$ cat config.mk
export PLATFORM = asap7
export DESIGN_NAME = counter_cmd_sequencer
export DESIGN_NICKNAME = d
export VERILOG_FILES = /design/src/rtl/counter_cmd_sequencer.sv
export SDC_FILE = /design/constraint.sdc
export NUM_CORES = 1
export LEC_CHECK = 0
export ABC_AREA = 1
export ABC_CLOCK_PERIOD_IN_PS = 240
export BUFFER_PORTS_ARGS = -buffer_cell BUFx2_ASAP7_75t_R
export CAP_MARGIN = 20
export CORE_ASPECT_RATIO = 1.5
export CORE_MARGIN = 0.75
export CORE_UTILIZATION = 56
export CORNER = TC
export CTS_BUF_LIST = BUFx4_ASAP7_75t_R BUFx8_ASAP7_75t_R
export CTS_CLUSTER_DIAMETER = 25
export CTS_CLUSTER_SIZE = 40
export DETAILED_ROUTE_END_ITERATION = 10
export GPL_ROUTABILITY_DRIVEN = 1
export PLACE_DENSITY = 0.8
export SLEW_MARGIN = 20
export SYNTH_ARGS = -nofsm -noshare
export SYNTH_HDL_FRONTEND = slang
export SYNTH_SLANG_ARGS = --single-unit
$ cat constraint.sdc
# times in ps, capacitances in fF
create_clock -name clk -period 240 [get_ports clk]
set_input_delay 0 -clock clk [delete_from_list [all_inputs] [get_ports clk]]
set_output_delay 0 -clock clk [all_outputs]
set_load 5 [all_outputs]
$ cat src/rtl/counter_cmd_sequencer.sv
// ============================================================================
// Module   : counter_cmd_sequencer
// Purpose  : Queues NOP/LOAD/MODE/WAIT commands in a FIFO and sequences them
//            onto the load/din/mode_cntrl controls of a loadable up/down counter.
//            Optional CMD_COUNT_EN adds an 8-bit completed-command counter.
// Revision : 1.0 - initial release
// ============================================================================
`default_nettype none

module counter_cmd_sequencer #(
  parameter int FIFO_DEPTH = 4
) (
  input  logic       clk,
  input  logic       rst,
  input  logic       cmd_valid,
  output logic       cmd_ready,
  input  logic [1:0] cmd_op,
  input  logic [3:0] cmd_data,
  output logic       load,
  output logic [3:0] din,
  output logic       mode_cntrl,
  output logic       busy,
  output logic       done
`ifdef CMD_COUNT_EN
  ,
  output logic [7:0] cmd_count
`endif
);

  localparam int           AW      = (FIFO_DEPTH > 1) ? $clog2(FIFO_DEPTH) : 1;
  localparam logic [AW:0]  DEPTH   = (AW+1)'(FIFO_DEPTH);
  localparam logic [1:0]   OP_LOAD = 2'b01;
  localparam logic [1:0]   OP_MODE = 2'b10;
  localparam logic [1:0]   OP_WAIT = 2'b11;

  typedef enum logic [1:0] {
    ST_IDLE = 2'd0,
    ST_EXEC = 2'd1,
    ST_WAIT = 2'd2
  } state_t;

  state_t        state;
  logic [5:0]    mem [FIFO_DEPTH];
  logic [AW-1:0] wr_ptr;
  logic [AW-1:0] rd_ptr;
  logic [AW:0]   count;
  logic [3:0]    wait_cnt;
  logic          push;
  logic          pop;
  logic [1:0]    head_op;
  logic [3:0]    head_data;

  // Ready comes only from the registered count, so a pop never frees a slot
  // in the same cycle it happens.
  assign cmd_ready           = (count < DEPTH);
  assign push                = cmd_valid && cmd_ready;
  assign pop                 = (state == ST_IDLE) && (count != '0);
  assign {head_op, head_data} = mem[rd_ptr];
  assign busy                = (count != '0) || (state != ST_IDLE);

  always_ff @(posedge clk) begin
    if (push && !rst) begin
      mem[wr_ptr] <= {cmd_op, cmd_data};
    end
  end

  always_ff @(posedge clk) begin
    if (rst) begin
      wr_ptr <= '0;
      rd_ptr <= '0;
      count  <= '0;
    end else begin
      if (push) wr_ptr <= wr_ptr + 1'b1;
      if (pop)  rd_ptr <= rd_ptr + 1'b1;
      case ({push, pop})
        2'b10:   count <= count + 1'b1;
        2'b01:   count <= count - 1'b1;
        default: count <= count;
      endcase
    end
  end

  always_ff @(posedge clk) begin
    if (rst) begin
      state      <= ST_IDLE;
      wait_cnt   <= '0;
      load       <= 1'b0;
      din        <= '0;
      mode_cntrl <= 1'b0;
      done       <= 1'b0;
    end else begin
      load <= 1'b0;
      done <= 1'b0;
      case (state)
        ST_IDLE: begin
          if (pop) begin
            if (head_op == OP_WAIT) begin
              state    <= ST_WAIT;
              wait_cnt <= head_data;
              done     <= (head_data == 4'd0);
            end else begin
              state <= ST_EXEC;
              done  <= 1'b1;
              if (head_op == OP_LOAD) begin
                load <= 1'b1;
                din  <= head_data;
              end
              if (head_op == OP_MODE) begin
                mode_cntrl <= head_data[0];
              end
            end
          end
        end
        ST_EXEC: state <= ST_IDLE;
        ST_WAIT: begin
          // done is raised one edge early so it lines up with wait_cnt == 0
          if (wait_cnt == 4'd0) begin
            state <= ST_IDLE;
          end else begin
            wait_cnt <= wait_cnt - 1'b1;
            done     <= (wait_cnt == 4'd1);
          end
        end
        default: state <= ST_IDLE;
      endcase
    end
  end

`ifdef CMD_COUNT_EN
  always_ff @(posedge clk) begin
    if (rst) begin
      cmd_count <= '0;
    end else if (done) begin
      cmd_count <= cmd_count + 1'b1;
    end
  end
`endif

endmodule

`default_nettype wire

==> results.cfg, run 1 <==
[run_status]
status = finished, final reports clean

[placed_design]
pre_cts_slack_ps = 2.353
post-dp-hpwl_um = 426.5
dp_cells = 350
portBuffers = 17
place_congestion = 0.5485
placed_cell_area_um2 = 37.72

[logic_synthesis]
postSynthCellCount = 259
syn_area_per_cell_um2 = 0.1328
synth-seq-area-share_pct = 39.00
syn_nets = 268
synthDistinctLibCells = 29
ys.warnings.count = 1
ys_seq_elements = 46
syn_area_um2 = 34.39

[clock_tree]
clkTransAtPathRegs_ps = 27
tritoncts = done
clock_latency_ps = 57
htree_levels = 2
cts_sinks = 46
cts_root_buffer = BUFx4
cts_buffers = 5
clockBufferDepth = 2

[die]
die-area_um2 = 87.64
dieWidth_um = 7.898
fp.dieH_um = 11.10
num_rows = 35
ios = 18
start_util_pct = 57.12
core_um2 = 60.22

[sta]
slew_headroom_pct = 79.49
rsz0062_at_grt = true
max_freq_mhz = 4190
worst_slew_pin_slew_ps = 65.64
holdWs_ps = 4.052
setup_slack_ps = 1.343
final.setup_skew_ps = 3.767
hold_viol_final = 0
finalSetupViolations = 0
min_period_ps = 238.7
fin_crit_sh_pct = 99.44
slew_viol_final = 0

[route]
postRouteAntennaNets = 0
dr_wl_m3_um = 333
dr.pass1.iters = 3
drtIter0Drc = 31
viasPerCell = 5.884
m4_length_um = 26
route.detailed.drc = 0
num_vias = 2336
wl_m2_um = 198
detail_route.wl_per_cell_um = 1.438
routed_wl_um = 571

[global_route]
overflow = 0
grt_pass1_wl_um = 954
grt_usage_pct = 8.642
grt_pass1_vias = 2292
grt_max_degree = 15

[layout]
stdcell_count = 397
fin_area_um2 = 41.96
diodes = 0
nets = 335
syn2layout_area_growth_pct = 22.00
nFillCells = 300
drive_above_1_share_pct = 33.33

[min_path]
holdCritPathClass = input port to flip-flop

[critical_path]
crit_path_start_kind = flip-flop
cp-end-kind = flip-flop
critical_path_class = flip-flop to flip-flop
crit_arrival_ps = 291
critPathMaxFanout = 6
worstPathRequired_ps = 292
reg2reg_slack_ps = 1

[power_and_ir_drop]
p_leak_nw = 35.51
switching_share_pct = 42.29
ir_drop_mv = 6.616
seqPwrFrac_pct = 32.8
intPower_mw = 0.7680
power.density_mw_per_mm2 = 31720
p_comb_share_pct = 57.5
p_switching_mw = 0.5628
p_clk_share_pct = 9.7

[run]
drv_cap = 0
## synth_stat cells, drive strengths merged
cell type  count  area share, %
OR3            1           0.25
OR4            1           0.30
AO21          28            7.1
NOR2          59             15
AND2           9            2.5
NAND2         11            3.0
OR2            1           0.25
AND5           1           0.34
NAND3          5            2.3
AND3          16            5.1
OAI21         28            9.5
OA21           3           0.89
XOR2           2           0.93
OAI22          6            2.5
AOI21         11            3.7
BUF            9            3.5
INV           22            3.4
DFFHQN        46             39
## area by class of cell
type	count	area [um2]	share of cell area, %
clock buffers	6	0.6853	1.633
well taps	70	2.041	4.864
clock inverters	2	0.1458	0.3475
flip-flops and latches	46	13.41	31.97
repair buffers	69	5.672	13.52
multi-input cells	182	18.84	44.89
inverters	22	1.166	2.780
## final timing paths
path	start	end	depth (start not counted)
worst min register to register	din[2]$_SDFFE_PP0P_	din[2]$_SDFFE_PP0P_	3
worst min-delay path	rst	wr_ptr[1]$_SDFFE_PP0P_	5
worst max-delay path	state[1]$_SDFFE_PP0P_	wait_cnt[0]$_SDFFE_PP0P_	9
worst max register to register	state[1]$_SDFFE_PP0P_	wait_cnt[0]$_SDFFE_PP0P_	9
## logic make-up after synthesis
kind of cell    share of synthesized area (%)
compound gates                          23.78
xor+xnor                               0.9326
buf+inv                                 6.910
flops                                   39.00
simple gates                            29.38
## power by group through the flow
stage                     Sequential [mW]  Clock [mW]  Combinational [mW]
after floorplan                     0.444           0               0.575
after global placement              0.448           0               0.657
after detailed placement            0.449           0               0.662
after CTS                           0.437       0.130               0.698
after global routing                0.443       0.136               0.801
final                               0.437       0.129               0.765
## flip-flops by register name, summed over array words and instances, names as in the netlist, named ones only
name,count
wr_ptr,2
mem,24
count,3
done,1
state,2
load,1
mode_cntrl,1
wait_cnt,4
din,4
rd_ptr,2
## routing by layer
| layer | part of all wire (%) | up-vias | track usage [%] |
|---|---|---|---|
| M5 | 2.3 | 0 | 2.446 |
| M4 | 4.6 | 16 | 1.891 |
| M1 | - | 988 | - |
| M7 | 0 | - | 0 |
| M3 | 58 | 73 | 20.59 |
| M2 | 35 | 1259 | 16.41 |
| M6 | 0 | 0 | 0 |
## worst max-delay path, stage by stage (launching register included)
cell	delay [ps]
DFFHQNx1	67
AND2x4	26
INVx3	8
AOI21x1	25
INVx4	19
BUFx6f	21
NAND2x2	25
INVx4	16
OAI21x1	16
AOI21x1	11
## what timing repair did
item / in CTS / in global routing
pin swaps: 0 / 9
setup buffers: 4 / 10
resized for setup: 0 / 9
hold endpoints to repair: 33 / 3
hold buffers: 24 / 1
endpoints found under the setup margin: 1 / 12
cloned: 0 / 0
## layout by cell type, fill, tap and decap left out, types with 2 or more instances in the layout
master,instances
BUFx2,41
INVx3,4
AO21x1,28
AND3x1,12
AND3x4,3
BUFx6f,4
NOR2x2,5
NOR2x1,54
NAND2x1,9
OA21x2,3
NAND2x2,2
NAND3x1,5
DFFHQNx1,46
INVx1,16
BUFx3,24
OAI21x1,28
AND2x2,8
AOI21x1,11
XOR2x2,2
OAI22x1,6
INVx4,3
BUFx4,5
## through the flow
stage,utilization [%],total power [mW],setup TNS [ps]
floorplan,-,1.019,-21.21
global placement,62.64,1.105,0
detailed placement,62.64,1.110,0
CTS,67.51,1.265,0
global route,69.69,1.380,-62.92
finish,69.69,1.331,0
Power figures use the tool's default switching activity.
==> inputs of run 2 (changes only) <==
--- a/config.mk
+++ b/config.mk
@@ -6,19 +6,20 @@
 export NUM_CORES = 1
 export LEC_CHECK = 0
 export ABC_AREA = 1
-export ABC_CLOCK_PERIOD_IN_PS = 240
+export ABC_CLOCK_PERIOD_IN_PS = 220
 export BUFFER_PORTS_ARGS = -buffer_cell BUFx2_ASAP7_75t_R
 export CAP_MARGIN = 20
 export CORE_ASPECT_RATIO = 1.5
 export CORE_MARGIN = 0.75
-export CORE_UTILIZATION = 56
+export CORE_UTILIZATION = 62
 export CORNER = TC
 export CTS_BUF_LIST = BUFx4_ASAP7_75t_R BUFx8_ASAP7_75t_R
 export CTS_CLUSTER_DIAMETER = 25
 export CTS_CLUSTER_SIZE = 40
 export DETAILED_ROUTE_END_ITERATION = 10
 export GPL_ROUTABILITY_DRIVEN = 1
-export PLACE_DENSITY = 0.8
+export PLACE_DENSITY = 0.83
+export RECOVER_POWER = 50
 export SLEW_MARGIN = 20
 export SYNTH_ARGS = -nofsm -noshare
 export SYNTH_HDL_FRONTEND = slang
==> constraint.sdc (replaced) <==
# times in ps, capacitances in fF
create_clock -name clk -period 220 [get_ports clk]
set_input_delay 22 -clock clk [delete_from_list [all_inputs] [get_ports clk]]
set_output_delay 22 -clock clk [all_outputs]
set_load 5 [all_outputs]
==> run 2 against run 1 <==
The run now ends with setup timing unresolved. Flip-flop and latch count stayed put. Final area increased by 0.38%. First-iteration DRC count increased by 9.7%. Sequential share of layout area down 0.087 points. Hold slack improved by 0.092 ps. Critical endpoint is now busy. Highest routed layer unchanged.
==> results.cfg, run 2 (synthesis results as in run 1) <==
[layout]
diodes = 0
regMostFlops = mem
final_cell_mix = NOR2x1 (53), DFFHQNx1 (45), BUFx3 (32)
drive_above_1_share_pct = 33.64
nFillCells = 275
fin_util_pct = 78.17
largestRegisters = mem (24), din (4), wait_cnt (4)
nets = 332
largest_register_ffs = 24
final_common_cell = NOR2x1
syn2layout_area_growth_pct = 22.47
fin_area_um2 = 42.12

[placed_design]
placed_cell_area_um2 = 39.79
portBuffers = 17
post-dp-hpwl_um = 445.8
pre_cts_slack_ps = -16.93
place_congestion = 0.4983

[critical_path]
r2r-end = din[0]$_SDFFE_PP0P_
reg2reg_depth = 9
regToRegStartpoint = state[0]$_SDFFE_PP0P_
critical_path_class = flip-flop to output port
cpPeakStageDelay_ps = 60
crit_arrival_ps = 230
cpMostUsedCell = BUFx6f
crit_chain = AND2x4 -> INVx3 -> AOI21x1 -> INVx4 -> BUFx6f -> NAND2x2 -> BUFx6f
crit_family = flip-flops
worstPathRequired_ps = 198
crit_buf_inv = 4
critPathMaxFanout = 2
cp-end-kind = output port
crit_path_start_kind = flip-flop
reg2reg_slack_ps = -22
cp_slowest_cell = DFFHQNx1

[sta]
final.setup_skew_ps = 4.138
slew_viol_final = 0
worst_slew_pin_slew_ps = 63.25
min_period_ps = 252.3
finalSetupViolations = 20
holdWs_ps = 4.144
setup_slack_ps = -32.34
slew_headroom_pct = 80.24
fin_crit_sh_pct = 114.7
rsz0062_at_grt = true
hold_viol_final = 0
max_freq_mhz = 3963

[route]
drtIter0Drc = 34
detail_route.wl_per_cell_um = 1.438
route.detailed.drc = 0
dr_wl_m3_um = 329
routed_wl_um = 561
viasPerCell = 5.923
postRouteAntennaNets = 0
m4_length_um = 26
dr.pass1.iters = 2
top_layer = M5
wl_m2_um = 194
num_vias = 2310

[power_and_ir_drop]
ir_drop_mv = 7.255
seqPwrFrac_pct = 31.3
p_comb_share_pct = 59.5
p_clk_share_pct = 9.2
total_power_mw = 1.514
p_switching_mw = 0.6271
switching_share_pct = 41.43
p_leak_nw = 37.38
power.density_mw_per_mm2 = 35930
intPower_mw = 0.8864

[run_status]
violations = setup timing
status = finished, violations left

[min_path]
whs_endpoint = mem[0][2]$_DFFE_PP_
hold_start = cmd_data[2]
hold_depth = 3
holdCritPathClass = input port to flip-flop

[global_route]
grt_pass1_vias = 2342
grt_max_degree = 15
grt_usage_pct = 9.248
grt_pass1_wl_um = 965
overflow = 0

[die]
start_util_pct = 63.82
ios = 18
core_um2 = 53.89
dieWidth_um = 7.581
num_rows = 33
die-area_um2 = 80.53
fp.dieH_um = 10.62

[clock_tree]
tritoncts = done
clkTransAtPathRegs_ps = 27
clock_latency_ps = 57
cts_buffers = 5
cts_root_buffer = BUFx4
htree_levels = 2
clockBufferDepth = 2
cts_sinks = 46

[run]
drv_cap = 0
run 2: worst max path at each step:
stage | cells past startpoint | from | end | slack, ps
4_1_cts | 7 | state[0]$_SDFFE_PP0P_ | busy | -31
2_1_floorplan | 6 | flip-flop | state[1]$_SDFFE_PP0P_ | -25
3_5_place_dp | 7 | flip-flop | din[2]$_SDFFE_PP0P_ | -17
3_3_place_gp | 7 | flip-flop | din[2]$_SDFFE_PP0P_ | -14
5_1_grt | 7 | state[1]$_SDFFE_PP0P_ | busy | -39
6_report | 7 | state[0]$_SDFFE_PP0P_ | busy | -32
run 2: worst min-delay path, stage by stage:
cell and delay [ps]:
BUFx2 15, BUFx2 20, AO21x1 21
run 2: what timing repair did:
item	4_1_cts	5_1_grt
hold endpoints to repair	25	0
hold buffers	7	0
gates resized for setup	11	1
endpoints found under the setup margin	19	21
pin swaps	12	10
setup buffers	7	0
run 2: stage by stage:
| stage | setup TNS [ps] | instances |
|---|---|---|
| floorplan | -293.5 | 259 |
| global placement | -137.4 | 368 |
| detailed placement | -171.6 | 368 |
| CTS | -280.4 | 390 |
| global route | -448.8 | 390 |
| finish | -316.8 | 390 |
run 2: layer usage:
| layer | up-vias | global-route usage [%] |
|---|---|---|
| M7 | - | 0 |
| M6 | 0 | 0 |
| M5 | 0 | 2.167 |
| M4 | 14 | 2.075 |
| M3 | 73 | 23.12 |
| M2 | 1241 | 16.70 |
| M1 | 982 | - |
run 2: cell type report:
| type | instances | area, um2 | share of cell area (%) |
|---|---|---|---|
| tap | 66 | 1.925 | 4.569 |
| clock inverter | 2 | 0.1458 | 0.3461 |
| timing repair buffer | 66 | 6.007 | 14.26 |
| sequential | 46 | 13.43 | 31.88 |
| multi-input combinational | 182 | 18.76 | 44.55 |
| clock buffer | 6 | 0.6853 | 1.627 |
| inverter | 22 | 1.166 | 2.769 |
run 2: power by group through the flow:
stage	Combinational [mW]	Sequential [mW]	Clock [mW]
global route	0.938	0.478	0.147
CTS	0.897	0.474	0.141
floorplan	0.635	0.484	0
finish	0.901	0.473	0.139
global placement	0.811	0.483	0
detailed placement	0.817	0.485	0
==> inputs of run 3 (changes only) <==
--- a/config.mk
+++ b/config.mk
@@ -20,6 +20,7 @@
 export GPL_ROUTABILITY_DRIVEN = 1
 export PLACE_DENSITY = 0.83
 export RECOVER_POWER = 50
+export REMOVE_ABC_BUFFERS = 1
 export SLEW_MARGIN = 20
 export SYNTH_ARGS = -nofsm -noshare
 export SYNTH_HDL_FRONTEND = slang
==> run 3 against run 2 <==
The flow still finishes with violations (setup timing). Register-to-register slack worse by 7 ps. Die area stayed put. Power grew 1.6%. Setup slack worse by 2.5 ps. Global-route usage down 0.22 points. Cell count did not move. Sequential power increased by 1%. Critical path depth is the same. Largest cell class unchanged.
==> results.cfg, run 3 (synthesis results as in run 1) <==
[run_status]
status = finished, violations left
violations = setup timing

[route]
drtIter0Drc = 42
num_vias = 2262
routed_wl_um = 577
postRouteAntennaNets = 0
detail_route.wl_per_cell_um = 1.479
viasPerCell = 5.800
dr.pass1.iters = 5
route.detailed.drc = 0

[clock_tree]
cts_root_buffer = BUFx4
cts_buffers = 5
tritoncts = done
clockBufferDepth = 2
cts_sinks = 46
clock_latency_ps = 58
htree_levels = 2
clkTransAtPathRegs_ps = 27

[layout]
largest_register_ffs = 24
largestRegisters = mem (24), din (4), wait_cnt (4)
syn2layout_area_growth_pct = 24.80
diodes = 0
drive_above_1_share_pct = 35.19
nets = 332
final_cell_mix = NOR2x1 (48), DFFHQNx1 (46), BUFx3 (30)
regMostFlops = mem
stdcell_count = 390
final_common_cell = NOR2x1

[die]
start_util_pct = 63.82
fp.dieH_um = 10.62
die-area_um2 = 80.53
dieWidth_um = 7.581
num_rows = 33
ios = 18
core_um2 = 53.89

[placed_design]
dp_cells = 364
place_congestion = 0.5052
portBuffers = 17
post-dp-hpwl_um = 436.6
pre_cts_slack_ps = -11.98

[critical_path]
cp-end-kind = output port
crit_chain = AND2x4 -> INVx3 -> AOI21x1 -> INVx4 -> BUFx6f -> NAND2x2 -> BUFx6f
crit_family = flip-flops
crit_path_start_kind = flip-flop
critPathMaxFanout = 2
cpMostUsedCell = BUFx6f
cpPeakStageDelay_ps = 60
crit_arrival_ps = 233
critical_path_class = flip-flop to output port
crit_buf_inv = 4
worstPathRequired_ps = 198
cp_slowest_cell = DFFHQNx1

[sta]
min_period_ps = 254.9
rsz0062_at_grt = true
slew_headroom_pct = 83.15
final.setup_skew_ps = 4.012
fin_crit_sh_pct = 115.8
fin_tns_setup_ps = -419.3
worst_slew_pin_slew_ps = 53.91
holdWs_ps = 3.532
max_freq_mhz = 3924
slew_viol_final = 0
setup_slack_ps = -34.87
hold_viol_final = 0
finalSetupViolations = 31

[global_route]
grt_pass1_wl_um = 932
grt_pass1_vias = 2279
overflow = 0
grt_usage_pct = 9.026
grt_max_degree = 15

[run]
drv_cap = 0

[power_and_ir_drop]
p_leak_nw = 38.30
ir_drop_mv = 8.656
total_power_mw = 1.538
power.density_mw_per_mm2 = 35840

[min_path]
holdCritPathClass = input port to flip-flop
run 3: changes by cell type in the layout (fill, tap and decap cells not counted), moves of 2 or more:
cell / before / now
BUFx3: 32 / 30
AND3x4: 1 / 4
NOR2x2: 6 / 11
NOR2x1: 53 / 48
AND3x2: 4 / 1
BUFx6f: 10 / 12
run 3: power breakdown:
part	internal, mW	leakage [nW]	switching (mW)
logic	0.443	26.9	0.478
registers	0.402	10.4	0.0758
clock network	0.0599	0.989	0.0799
total	0.905	38.3	0.633
run 3: timing repair:
item | CTS | global route
resized for setup | 11 | 19
cloned | 0 | 1
setup buffers | 4 | 6
pin swaps | 13 | 19
hold buffers | 7 | 0
setup endpoints to repair | 13 | 25
endpoints found under the hold margin | 25 | 0
run 3: worst paths after layout:
check / startpoint / to / slack [ps] / cells past startpoint
hold reg to reg: din[2]$_SDFFE_PP0P_ / din[2]$_SDFFE_PP0P_ / 67 / 3
setup reg to reg: state[0]$_SDFFE_PP0P_ / rd_ptr[1]$_SDFFE_PP0P_ / -29 / 9
hold / removal: cmd_data[1] / mem[0][1]$_DFFE_PP_ / 4 / 3
setup / recovery: state[0]$_SDFFE_PP0P_ / busy / -35 / 7
run 3: worst register-to-register path: stages (launching register included):
cell and delay, ps:
DFFHQNx1 60, AND2x4 24, INVx3 9, AOI21x1 22, INVx4 12, BUFx3 19, BUFx6f 20, OR2x2 27
NAND2x1 11, AND3x1 31
run 3: through the flow:
stage	util [%]	cell area, um2
2_1_floorplan	-	33.18
3_3_place_gp	72.92	39.29
3_5_place_dp	72.92	39.29
4_1_cts	76.68	41.32
5_1_grt	79.65	42.92
6_report	79.65	42.92
run 3: metal layers:
metal / vias to the layer above / track usage, % / wire length [um]
M7: - / 0 / 0
M3: 57 / 22.56 / 354
M4: 13 / 1.919 / 28
M2: 1210 / 16.66 / 186
M5: 0 / 1.842 / 8
M1: 982 / - / -
M6: 0 / 0 / 0
run 3: final cells by class:
type	instances	area, um2
flip-flops and latches	46	13.41
clock buffers	6	0.6853
fillers	259	10.96
inverters	22	1.166
clock inverters	2	0.1458
multi-input cells	182	19.42
well taps	66	1.925
repair buffers	66	6.167
